<file path="src/rtl/alu_sched_16b.sv">
// Micro-op issue sequencer for the 16-bit ALU/AGU datapath: reg/imm, load-op and RMW sequencing.
// Optional perf counters (perf_retired, perf_stall) are enabled by defining ALU_SCHED_PERF_EN.
module alu_sched_16b #(
    parameter int unsigned RF_AW = 3,
    parameter int unsigned IMM_W = 16
) (
    input  logic             clk,
    input  logic             rst_n,
    input  logic             uop_valid,
    output logic             uop_ready,
    input  logic [3:0]       uop_op,
    input  logic [1:0]       uop_mode,
    input  logic             uop_cin,
    input  logic             uop_sf_we,
    input  logic [RF_AW-1:0] uop_rd,
    input  logic [RF_AW-1:0] uop_ra,
    input  logic [RF_AW-1:0] uop_rb,
    input  logic [IMM_W-1:0] uop_imm,
    input  logic             sched_flush,
    output logic [3:0]       alu_f,
    output logic             carry_mask,
    output logic [IMM_W-1:0] sched_t16,
    output logic             sched_bypass_b,
    output logic [RF_AW-1:0] rf_ra_sel,
    output logic [RF_AW-1:0] rf_rb_sel,
    output logic             rf_we,
    output logic [RF_AW-1:0] rf_wsel,
    output logic             rf_sf_we,
    output logic             lsu_req,
    output logic             lsu_we,
    output logic             lsu_reuse_adr,
    input  logic             lsu_ack,
    input  logic [IMM_W-1:0] lsu_rdata,
`ifdef ALU_SCHED_PERF_EN
    output logic [15:0]      perf_retired,
    output logic [15:0]      perf_stall,
`endif
    output logic             sched_busy
);

    typedef enum logic [2:0] {StIdle, StExec, StAddr, StLdwait, StStore} state_e;

    state_e             state_q, state_d;
    logic [3:0]         op_q;
    logic [1:0]         mode_q;
    logic               cin_q;
    logic               sf_we_q;
    logic [RF_AW-1:0]   rd_q, ra_q, rb_q;
    logic [IMM_W-1:0]   imm_q;
    logic [IMM_W-1:0]   data_q;
    logic               abort_q, abort_d;
    logic               accept;
    logic               in_mem;

    assign accept = uop_valid & uop_ready;
    assign in_mem = (state_q == StLdwait) || (state_q == StStore);

    always_ff @(posedge clk or negedge rst_n) begin
        if (!rst_n) begin
            state_q <= StIdle;
            op_q    <= '0;
            mode_q  <= '0;
            cin_q   <= 1'b0;
            sf_we_q <= 1'b0;
            rd_q    <= '0;
            ra_q    <= '0;
            rb_q    <= '0;
            imm_q   <= '0;
            data_q  <= '0;
            abort_q <= 1'b0;
        end else begin
            state_q <= state_d;
            abort_q <= abort_d;
            if (accept) begin
                op_q    <= uop_op;
                mode_q  <= uop_mode;
                cin_q   <= uop_cin;
                sf_we_q <= uop_sf_we;
                rd_q    <= uop_rd;
                ra_q    <= uop_ra;
                rb_q    <= uop_rb;
                imm_q   <= uop_imm;
            end
            if (state_q == StLdwait && lsu_ack) begin
                data_q <= lsu_rdata;
            end
        end
    end

    always_comb begin
        state_d = state_q;
        abort_d = 1'b0;
        unique case (state_q)
            StIdle: begin
                if (accept) state_d = uop_mode[1] ? StAddr : StExec;
            end
            StExec: begin
                if (sched_flush)         state_d = StIdle;
                else if (mode_q == 2'b11) state_d = StStore;
                else if (accept)          state_d = uop_mode[1] ? StAddr : StExec;
                else                      state_d = StIdle;
            end
            StAddr: begin
                state_d = sched_flush ? StIdle : StLdwait;
            end
            StLdwait: begin
                // A flush here cannot withdraw the request; it only drops the writeback.
                abort_d = (abort_q | sched_flush) & ~lsu_ack;
                if (lsu_ack) state_d = (abort_q | sched_flush) ? StIdle : StExec;
            end
            StStore: begin
                abort_d = (abort_q | sched_flush) & ~lsu_ack;
                if (lsu_ack) state_d = StIdle;
            end
            default: state_d = StIdle;
        endcase
    end

    always_comb begin
        uop_ready      = 1'b0;
        alu_f          = '0;
        carry_mask     = 1'b0;
        sched_t16      = '0;
        sched_bypass_b = 1'b0;
        rf_ra_sel      = '0;
        rf_rb_sel      = '0;
        rf_we          = 1'b0;
        rf_wsel        = '0;
        rf_sf_we       = 1'b0;
        lsu_req        = 1'b0;
        lsu_we         = 1'b0;
        lsu_reuse_adr  = 1'b0;
        sched_busy     = (state_q != StIdle);
        unique case (state_q)
            StIdle: begin
                uop_ready = rst_n;
            end
            StExec, StStore: begin
                alu_f          = op_q;
                carry_mask     = cin_q;
                rf_ra_sel      = ra_q;
                rf_rb_sel      = rb_q;
                sched_bypass_b = (mode_q != 2'b00);
                sched_t16      = mode_q[1] ? data_q : imm_q;
                if (state_q == StExec) begin
                    uop_ready = (mode_q != 2'b11) & ~sched_flush;
                    rf_we     = (mode_q != 2'b11) & ~sched_flush;
                    rf_wsel   = rd_q;
                    rf_sf_we  = sf_we_q & ~sched_flush;
                end else begin
                    lsu_req       = 1'b1;
                    lsu_we        = 1'b1;
                    lsu_reuse_adr = 1'b1;
                end
            end
            StAddr, StLdwait: begin
                // AGU forms rf_a + imm for the load address.
                alu_f          = op_q;
                rf_ra_sel      = ra_q;
                sched_t16      = imm_q;
                sched_bypass_b = 1'b1;
                lsu_req        = (state_q == StLdwait) | ~sched_flush;
            end
            default: ;
        endcase
    end

`ifdef ALU_SCHED_PERF_EN
    logic retire;
    logic stall;

    assign retire = (state_q == StExec && mode_q != 2'b11 && !sched_flush) ||
                    (state_q == StStore && lsu_ack && !abort_q && !sched_flush);
    assign stall  = in_mem & ~lsu_ack;

    always_ff @(posedge clk or negedge rst_n) begin
        if (!rst_n) begin
            perf_retired <= '0;
            perf_stall   <= '0;
        end else begin
            if (retire) perf_retired <= perf_retired + 16'd1;
            if (stall)  perf_stall   <= perf_stall + 16'd1;
        end
    end
`else
    logic unused_in_mem;
    assign unused_in_mem = in_mem;
`endif

endmodule

</file>
<file path="config.mk">
export PLATFORM = asap7
export DESIGN_NAME = alu_sched_16b
export DESIGN_NICKNAME = d
export VERILOG_FILES = /design/src/rtl/alu_sched_16b.sv
export SDC_FILE = /design/constraint.sdc
export NUM_CORES = 1
export LEC_CHECK = 0
export BUFFER_PORTS_ARGS = -buffer_cell BUFx4_ASAP7_75t_R
export CORE_MARGIN = 1
export CORE_UTILIZATION = 58
export CORNER = WC
export CTS_BUF_LIST = BUFx16f_ASAP7_75t_R
export DETAILED_ROUTE_END_ITERATION = 10
export PLACE_DENSITY = 0.87
export SYNTH_ARGS = -nofsm -noshare
export SYNTH_HDL_FRONTEND = slang
export SYNTH_SLANG_ARGS = --single-unit
</file>
<file path="constraint.sdc">
# times in ps, capacitances in fF
create_clock -name clk -period 670 [get_ports clk]
set_input_delay 134 -clock clk [delete_from_list [all_inputs] [get_ports clk]]
set_output_delay 134 -clock clk [all_outputs]
set_load 10 [all_outputs]
</file>
# ---- Yosys cells after proc, flatten, opt, wreduce, memory -nomap -nowiden
# Index checks and enable logic that the tools add are counted.
dict set report word_totals {
  elab_cells 65
  register_bits 53
  output_inout_bits 38
  in_bits 54
}
dict set report op_classes {
  muxes 28
  reduce_logical 9
  n_eq_ne 9
  bitwise_logic 8
}
# cell count
set op_table {}
lappend op_table {{$pmux W16 S2} 1}
lappend op_table {{$mux W3} 9}
lappend op_table {{$mux W16} 1}
lappend op_table {{$pmux W3 S5} 1}
lappend op_table {{$mux W1} 9}
lappend op_table {{$ne A2 B2 Y1 const B} 4}
lappend op_table {{$eq A3 B2 Y1 const B} 2}
lappend op_table {{$mux W2} 3}
lappend op_table {{$pmux W1 S2} 3}
lappend op_table {{$reduce_or A2 Y1} 3}
lappend op_table {{$and A1 B1 Y1} 4}
lappend op_table {{$mux W4} 1}
lappend op_table {{$reduce_or A4 Y1} 1}
lappend op_table {{$eq A3 B1 Y1 const B} 1}
lappend op_table {{$eq A3 B3 Y1 const B} 1}
lappend op_table {{$logic_not A3 Y1} 1}
lappend op_table {{$reduce_and A3 Y1} 1}
lappend op_table {{$reduce_bool A3 Y1} 1}
lappend op_table {{$eq A2 B2 Y1 const B} 1}
lappend op_table {{$not A1 Y1} 2}
lappend op_table {{$or A1 B1 Y1} 2}
lappend op_table {{$reduce_bool A2 Y1} 1}
lappend op_table {{$logic_and A1 B1 Y1} 1}

# ---- Logic depth before layout (Yosys ltp)
# Gate-level depths: netlist of run 1.
dict set report logic_depth {
  depth_word 9
  mapped_depth 7
}

# ---- Worst setup path after synthesis of run 1
# No wires, ideal clock.
dict set report synth_timing {
  kind {register to output}
  startpoint {reg state_q[1]}
  endpoint {out lsu_req}
  arrival_ps 407.0
  slack_ps 129.0
  n_path_buf 1
  t_required_ps 536.0
  path_stages_with_launch 6
  path_cell_list {DFFASRHQNx1 > BUFx2 > NAND2x1 > OR2x2 > INVx1 > AO21x1}
}
dict set report synth_between {
  elab_chain_cells 3
  word_cells_on_any_way 9
  cone_classes {eq/ne (4); mux (2); bitwise (1); reduce/logical (2)}
}
# element line
set synth_rtl {}
lappend synth_rtl {{start: declaration} 43} ;# state_e state_q, state_d;
lappend synth_rtl {{start signal: assignment} 60} ;# state_q <= StIdle;
lappend synth_rtl {{start signal: assignment} 72} ;# state_q <= state_d;
lappend synth_rtl {{$eq A3 B2 Y1, or another cell as far along} {134, 162}}
lappend synth_rtl {{$or A1 B1 Y1, or another cell as far along} 162} ;# lsu_req = (state_q == StLdwait) | ~sched_flush;
lappend synth_rtl {{$pmux W1 S2 *} 134} ;# unique case (state_q)
lappend synth_rtl {{end: declaration} 29} ;# output logic lsu_req,
# Mark *: on every way between the ends. The rest lies on a longest branch, timed or not.

# ---- Final worst setup path of run 1
dict set report layout_timing {
  startpoint {reg state_q[0]}
  endpoint {out sched_t16[1]}
}
dict set report layout_between {
  elab_chain_cells 3
  word_cells_on_any_way 7
  cone_classes {eq/ne (4); mux (1); reduce/logical (2)}
}
# element line
set layout_rtl {}
lappend layout_rtl {{$eq A3 B2 Y1, or another cell as far along} 134}
lappend layout_rtl {{$reduce_or A2 Y1 (on tied branches)} -}
lappend layout_rtl {{$pmux W16 S2 *} 134}
lappend layout_rtl {{end: declaration} 22} ;# output logic [IMM_W-1:0] sched_t16,
# Marks and branches as above.

==> metrics.csv, run 1 <==
metric,value,unit
outcome,"finished, final reports clean",
ant_nets,0,
core_area,71.9,µm²
fin_nets,472,
firstDrtPassIters,2,
dpl_cell_area,53.9,µm²
path_clk_slew,18,ps
p_leak,654,nW
path_class,reg2out,
tightest_slew,209,ps
final_cell_area,56.0,µm²
chipWidth,10.6,µm
clock_sinks,53,
cp-start-kind,register,
worstPathArrival,477,ps
drt_iter0_markers,104,
fin_skew,3.61,ps
numCtsBuffers,5,
areaGrowthSynthToFinish,30.1,%
maxCapViolCount,0,
ys_seq_elements,53,
syn-instance-count,286,
place_hpwl,662,µm
netlist_area,43.1,µm²
crit_path_cell_trace,XOR2x1 -> NAND2x1 -> OA22x2 -> OAI22x1 -> BUFx4,
fin_setup_tns,0,ps
clockBufferDepth,2,
ys_async_sr_fraction,100,%
place_congestion,0.565,
grt_pass1_wl,1.47,mm
drc_errors,0,
cts_hold_buffers,0,
finalMaxSlewViolations,0,
period_share,91.2,%
cts_resized,0,
vias,3307,
critPathCaptureType,primary output,
path_max_fanout,16,
htree_levels,2,
gr-total-overflow,0,
dieHeight,10.6,µm
hold_class,reg2reg,
ys_dominant_reg_cell,DFFASRHQNx1,
cts_setup_buffers,0,
routed_wl,919,µm
start_util,60.0,%
io-pin-count,92,
max_stage_delay,107,ps
ctsRootBufferMaster,BUFx16f,
fmax,1.64,GHz
cts_tree,built,
grt_start_max_net_pins,38,
layout-drive-gt1-share,48.4,%
rows,31,
cp.required,536,ps
holdWs,84.5,ps
diodes,0,
portBuffers,91,
grt.total_usage,10.1,%
syn_area_per_cell,0.151,µm²
final-setup-viol-count,0,
grt_pass1_vias,3043,
vdd_drop_max,0.00245,V
yosysWarnings,1,
powerDensity,8460,nW/µm²
synth.yosys.seq_area_share,46.6,%
timing.final.hold_violations,0,
avgViaCountPerCell,6.88,
instances_no_fill,481,
max_slew_margin,34.7,%
die_area,113,µm²
fin_crit,611,ps
cpMaxStageDelayCell,OA22x2,
wl_per_cell,1.91,µm
placed_cells_incl_taps,473,
rsz0062_at_grt,false,
synth_cell_type_count,28,
clock_latency,57,ps
[logic make-up after synthesis]
logic type      Yosys count  share of synthesized area, %
other cells               1                         0.102
simple gates             52                          11.2
flops                    53                          46.6
compound gates          112                          30.0
buf+inv                  67                          11.7
xor+xnor                  1                         0.406
[through the flow]
stage          worst slack, ps  total power, mW  utilization, %
2_1_floorplan              129            0.360               -
5_1_grt                   50.1            0.486            78.0
3_3_place_gp               116            0.400            75.0
4_1_cts                   63.8            0.474            78.0
3_5_place_dp               114            0.402            75.0
6_report                  59.3            0.474            78.0
[Yosys cell counts (3+ instances only)]
cell / n / area share [%]
BUFx6f: 7 / 2.4
DFFASRHQNx1: 53 / 47
OR2x2: 8 / 1.6
NAND2x1: 19 / 3.9
OAI22x1: 17 / 5.8
NOR2x1: 12 / 2.4
INVx1: 39 / 4.0
BUFx3: 3 / 0.61
OA211x2: 34 / 9.2
BUFx2: 12 / 2.0
AND3x1: 7 / 1.4
OA21x2: 17 / 4.0
AO21x2: 29 / 6.9
BUFx12f: 4 / 2.4
AO21x1: 7 / 1.4
[flip-flops by register name, indices dropped and copies added (netlist names)]
signal,flops
abort_q,1
cin_q,1
data_q,16
imm_q,16
mode_q,2
op_q,4
ra_q,3
rb_q,3
rd_q,3
sf_we_q,1
state_q,3
[layout make-up]
type / instances / area (µm²)
sequential: 53 / 20.1
timing repair buffer: 99 / 9.94
tie: 53 / 2.32
multi-input combinational: 165 / 17.9
fill: 351 / 15.8
clock inverter: 3 / 0.525
tap: 62 / 1.81
inverter: 41 / 1.82
clock buffer: 5 / 1.60
[path summary, 6_finish.rpt]
path / endpoint / slack (ps) / cells after the start / startpoint
max: sched_t16[1] / 59 / 5 / state_q[0]
min: abort_q / 84 / 1 / abort_q
max reg2reg: imm_q[2] / 131 / 6 / state_q[1]
min reg2reg: abort_q / 84 / 1 / abort_q
max in group asynchronous: state_q[2] / 419 / 2 / rst_n
min in group asynchronous: op_q[0] / 91 / 1 / rst_n
[routing by layer]
layer  wire [µm]  track usage, %
M2           315            22.6
M3           438            19.7
M4           109            3.16
M5            56            4.27
M6             0               0
M7             0               0
[cell usage in the layout (no fill, tap or decap)]
cell type and n:
OA22x2 1, AO21x2 29, INVx2 2, BUFx4 91, CKINVDCx6p67 1, OAI21x1 1
AO32x1 2, AND3x1 7, NOR2x1 12, AO21x1 7, INVx1 39, OA21x2 17
OAI22x1 17, INVx5 1, TIEHIx1 53, OR4x1 1, BUFx16f 5, DFFASRHQNx1 53
OR2x2 8, OA31x2 2, XOR2x1 1, BUFx2 7, AND5x2 1, BUFx6f 1
INVx3 1, NAND2x1 19, OA211x2 34, AOI21x1 2, AND2x2 1, AND2x4 1
OR3x1 2
[worst max-delay path: cells and delay by family, from the launching register on]
family | cells | cell delay [ps]
AND/OR/NAND/NOR | 1 | 37
AO/OA/AOI/OAI | 2 | 147
XOR/XNOR | 1 | 58
flip-flops | 1 | 101
buffers and inverters | 1 | 66
[power breakdown]
part	switching, mW	internal, mW	total (mW)
clock network	0.0297	0.0428	0.0725
logic	0.151	0.102	0.254
registers	0.0267	0.121	0.148
total	0.207	0.266	0.474
No activity file was read; power rests on OpenSTA's default activity.
==> run 2: changes to the inputs <==
Settings changed: CELL_PAD_IN_SITES_DETAIL_PLACEMENT set to 1, CELL_PAD_IN_SITES_GLOBAL_PLACEMENT set to 1, CORE_UTILIZATION 58 to 46, PLACE_DENSITY 0.87 to not set, PLACE_DENSITY_LB_ADDON set to 0.1.
==> run 2 against run 1 <==
Non-clock buffer count shrank 2. Worst hold slack lost 0.62 ps. Power down 1.0%. Combinational power is essentially flat. Register-to-register slack improved by 21 ps. Highest routed layer unchanged. Final area down 0.57%. Clock power down 6.5%. Largest power group unchanged. Sequential power barely moved. Maximum frequency is 2.6% lower. Setup slack lost 16 ps.
==> metrics.csv, run 2 (synthesized netlist as in run 1, its figures left out) <==
metric,value,unit,change
clock_latency,56,ps,about the same
areaGrowthSynthToFinish,29.3,%,
dpl_cell_area,53.9,µm²,about the same
layout-drive-gt1-share,48.0,%,-0.49 points
start_util,47.4,%,-13 points
cp.required,536,ps,about the same
grt.total_usage,8.91,%,-1.2 points
cts_setup_buffers,0,,unchanged
gr-total-overflow,0,,unchanged
vdd_drop_max,0.00226,V,-8.0%
place_ws,109,ps,-5.87 ps
final_cell_area,55.7,µm²,-0.57%
grt_pass1_wl,1.57,mm,+6.4%
reg2regPathDepth,5,,-1
holdWs,83.9,ps,-0.616 ps
drc_errors,0,,unchanged
drt_iter0_markers,77,,-26%
outcome,"finished, final reports clean",,
chipWidth,11.7,µm,+10%
vias,3218,,-2.7%
multi_input_area,17.9,µm²,unchanged
dieHeight,11.7,µm,+10%
critPathCaptureType,primary output,,
seq_area,20.1,µm²,unchanged
grt_start_max_net_pins,38,,unchanged
ctsRootBufferMaster,BUFx16f,,
rows,35,,+13%
cts_tree,built,,
place_congestion,0.556,,-1.7%
place_hpwl,706,µm,+6.6%
ant_nets,0,,unchanged
layout_commonest_cell,BUFx4,,
tightest_slew,250,ps,+41.5 ps
routed_wl,980,µm,+6.6%
fmax,1.60,GHz,-2.6%
cts_resized,0,,unchanged
num-fill-cells,676,,+93%
cpMaxStageDelayCell,DFFASRHQNx1,,
final_cell_mix,"BUFx4, DFFASRHQNx1, TIEHIx1, INVx1, OA211x2",,
cts_hold_buffers,0,,unchanged
clock_sinks,53,,unchanged
top_regs,"data_q: 16 flops, imm_q: 16 flops, op_q: 4 flops",,
timing.final.hold_violations,0,,unchanged
final-setup-viol-count,0,,unchanged
fin_nets,470,,-0.42%
fin_crit,627,ps,+16.0 ps
grt_pass1_vias,3201,,+5.2%
setup_ws,43.2,ps,-16.0 ps
avgViaCountPerCell,6.61,,-3.9%
fin_setup_tns,0,ps,unchanged
clockBufferDepth,2,,unchanged
path_clk_slew,17,ps,about the same
path_class,reg2out,,
firstDrtPassIters,2,,unchanged
crit_path_cell_trace,NAND2x1 -> OA22x2 -> OAI22x1 -> BUFx4,,
numCtsBuffers,5,,unchanged
min_path_cells,1,,unchanged
wl_per_cell,2.01,µm,+5.3%
path_max_fanout,16,,unchanged
p_leak,646,nW,-1.2%
io-pin-count,92,,unchanged
htree_levels,2,,unchanged
finalMaxSlewViolations,0,,unchanged
worstPathArrival,493,ps,+16 ps
powerDensity,8420,nW/µm²,-0.48%
period_share,93.5,%,+2.4 points
max_stage_delay,152,ps,+45 ps
rsz0062_at_grt,false,,
fin_skew,2.93,ps,-0.678 ps
max_slew_margin,21.8,%,-13 points
die_area,136,µm²,+21%
diodes,0,,unchanged
hold_class,reg2reg,,
portBuffers,91,,unchanged
core_area,90.8,µm²,+26%
maxCapViolCount,0,,unchanged
cp-start-kind,register,,
## run 2: final cells by class
class | count | share of cell area, %
clock buffers | 5 | 2.88
clock inverters | 3 | 0.314
inverters | 41 | 3.27
multi-input cells | 165 | 32.2
flip-flops and latches | 53 | 36.1
well taps | 70 | 3.66
tie cells | 53 | 4.16
repair buffers | 97 | 17.5
## run 2: path summary, 6_finish.rpt
| path | startpoint | end | slack (ps) |
|---|---|---|---|
| max | state_q[1] | sched_t16[13] | 43 |
| min | abort_q | abort_q | 84 |
| max reg2reg | state_q[1] | imm_q[3] | 153 |
| min reg2reg | abort_q | abort_q | 84 |
| max in group asynchronous | rst_n | state_q[1] | 408 |
| min in group asynchronous | rst_n | op_q[0] | 90 |
## run 2: per-stage QoR
stage / power (mW) / utilization (%) / instances
6_report: 0.469 / 61.3 / 487
5_1_grt: 0.484 / 61.3 / 487
4_1_cts: 0.472 / 61.3 / 487
3_5_place_dp: 0.403 / 59.4 / 479
3_3_place_gp: 0.400 / 59.4 / 479
2_1_floorplan: 0.360 / - / 338
## run 2: critical path, delay by kind of cell, from the launching register on
family,cells,cell delay [ps]
flip-flops,1,152
buffers and inverters,1,66
AO/OA/AOI/OAI,2,152
AND/OR/NAND/NOR,1,57
## run 2: layer usage
metal	wire [µm]	part of all wire [%]	vias up	global-route usage [%]
M1	-	-	1178	-
M3	471	48	195	17.6
M7	0	0	-	0
M5	41	4.2	0	2.75
M6	0	0	0	0
M4	92	9.4	45	3.43
M2	375	38	1800	19.9
## run 2: report_power, final
group	internal, mW	total (mW)	switching, mW
Combinational	0.102	0.253	0.151
Sequential	0.121	0.149	0.0273
Clock	0.0413	0.0678	0.0265
==> run 3: changes to the inputs <==
Settings changed: BUFFER_PORTS_ARGS -buffer_cell BUFx4_ASAP7_75t_R to -buffer_cell BUFx2_ASAP7_75t_R, PLACE_DENSITY_LB_ADDON 0.1 to 0.15.
==> run 3 against run 2 <==
Worst hold slack better by 2.3 ps. Power is 3.3% lower. Combinational power is 7% lower. First-iteration DRC count fell by 17%. Die area stayed put. Non-clock buffer count unchanged. Global-route usage is 0.34 points lower. Critical path depth unchanged. Setup slack lost 7.7 ps. Critical endpoint is now sched_t16[15].
==> metrics.csv, run 3 (synthesized netlist as in run 1, its figures left out) <==
metric,value,unit,change
outcome,"finished, final reports clean",,
final-setup-viol-count,0,,unchanged
gr-total-overflow,0,,unchanged
p_leak,556,nW,-14%
finalMaxSlewViolations,0,,unchanged
routed_wl,943,µm,-3.8%
critPathCaptureType,primary output,,
wl_m2,368,µm,-1.9%
clockBufferDepth,2,,unchanged
path_max_fanout,16,,unchanged
maxCapViolCount,0,,unchanged
grt_start_max_net_pins,55,,+45%
fin_skew,3.22,ps,+0.286 ps
drt_iter0_markers,64,,-17%
die_area,136,µm²,unchanged
wl_m4,98,µm,+6.5%
vias,3164,,-1.7%
cts_hold_buffers,0,,unchanged
cts_setup_buffers,0,,unchanged
grt.total_usage,8.57,%,-0.34 points
worstHoldStart,abort_q,,
io-pin-count,92,,unchanged
holdWs,86.1,ps,+2.28 ps
worstSetupStartpoint,state_q[1],,
hold_class,reg2reg,,
place_hpwl,665,µm,-5.8%
top_regs,"data_q: 16 flops, imm_q: 16 flops, op_q: 4 flops",,
grt_pass1_wl,1.51,mm,-3.6%
cp.required,536,ps,about the same
layout-drive-gt1-share,48.2,%,+0.24 points
powerDensity,8530,nW/µm²,+1.3%
max_slew_margin,32.4,%,+11 points
layout_commonest_cell,BUFx2,,
clock_latency,56,ps,about the same
fin_nets,470,,unchanged
htree_levels,2,,unchanged
setup_ws,35.5,ps,-7.71 ps
cp-start-kind,register,,
cts_resized,0,,unchanged
drc_errors,0,,unchanged
wl_m3,426,µm,-9.6%
wl_per_cell,1.94,µm,-3.8%
final_cell_mix,"BUFx2, DFFASRHQNx1, TIEHIx1, INVx1, OA211x2",,
diodes,0,,unchanged
grt_pass1_vias,3136,,-2.0%
rsz0062_at_grt,false,,
dieHeight,11.7,µm,unchanged
firstDrtPassIters,4,,+2
core_area,90.8,µm²,unchanged
portBuffers,91,,unchanged
seq_area,20.1,µm²,unchanged
clock_sinks,53,,unchanged
avgViaCountPerCell,6.50,,-1.7%
worstPathArrival,500,ps,+8 ps
fin_setup_tns,0,ps,unchanged
num-fill-cells,702,,+3.8%
path_class,reg2out,,
start_util,47.4,%,unchanged
cts_tree,built,,
chipWidth,11.7,µm,unchanged
fin_crit,634,ps,+7.71 ps
tightest_slew,216,ps,-34.0 ps
fmax,1.58,GHz,-1.2%
period_share,94.7,%,+1.2 points
timing.final.hold_violations,0,,unchanged
numCtsBuffers,5,,unchanged
path_clk_slew,17,ps,about the same
timing.rr.start,state_q[1],,
ant_nets,0,,unchanged
place_congestion,0.560,,+0.76%
rows,35,,unchanged
place_ws,97.3,ps,-11.2 ps
vdd_drop_max,0.00259,V,+15%
ctsRootBufferMaster,BUFx16f,,
areaGrowthSynthToFinish,23.5,%,
multi_input_area,17.9,µm²,unchanged
-- run 3: where the power goes --
part | total [mW] | internal, mW | switching, mW
Clock | 0.0689 | 0.0415 | 0.0273
Sequential | 0.149 | 0.121 | 0.0272
Combinational | 0.236 | 0.0867 | 0.149
Total | 0.454 | 0.249 | 0.204
-- run 3: worst paths after layout --
path                       depth (start not counted)  slack (ps)            end
setup reg to reg                                   5         136       imm_q[7]
hold / removal                                     1          86        abort_q
hold reg to reg                                    1          86        abort_q
max in group asynchronous                          2         493      imm_q[14]
min in group asynchronous                          2         120        rd_q[0]
setup / recovery                                   4          36  sched_t16[15]
-- run 3: area by class of cell --
class                           count  area share, %
Multi-Input combinational cell    165           33.7
Timing Repair Buffer               97           13.5
Clock inverter                      3          0.384
Clock buffer                        5           3.01
Inverter                           41           3.43
Sequential cell                    53           37.8
Tap cell                           70           3.84
Tie cell                           53           4.36
-- run 3: per-layer routing --
layer  track usage [%]  part of all wire (%)
M2                19.3                    39
M3                16.3                    45
M4                3.43                    10
M5                3.18                   5.2
M6                   0                     0
M7                   0                     0
-- run 3: through the flow --
| step | utilization [%] | instances | area, µm² | power [mW] |
|---|---|---|---|---|
| final | 58.6 | 487 | 53.2 | 0.454 |
| after global routing | 58.6 | 487 | 53.2 | 0.468 |
| after CTS | 58.6 | 487 | 53.2 | 0.456 |
| after detailed placement | 56.6 | 479 | 51.4 | 0.386 |
| after global placement | 56.6 | 479 | 51.4 | 0.385 |
| after floorplan | - | 338 | 45.4 | 0.360 |
-- run 3: critical path, cell delays in order, from the launching register on --
cell and delay [ps]:
DFFASRHQNx1 157, NAND2x1 58, OA22x2 113, OAI22x1 44, BUFx2 66
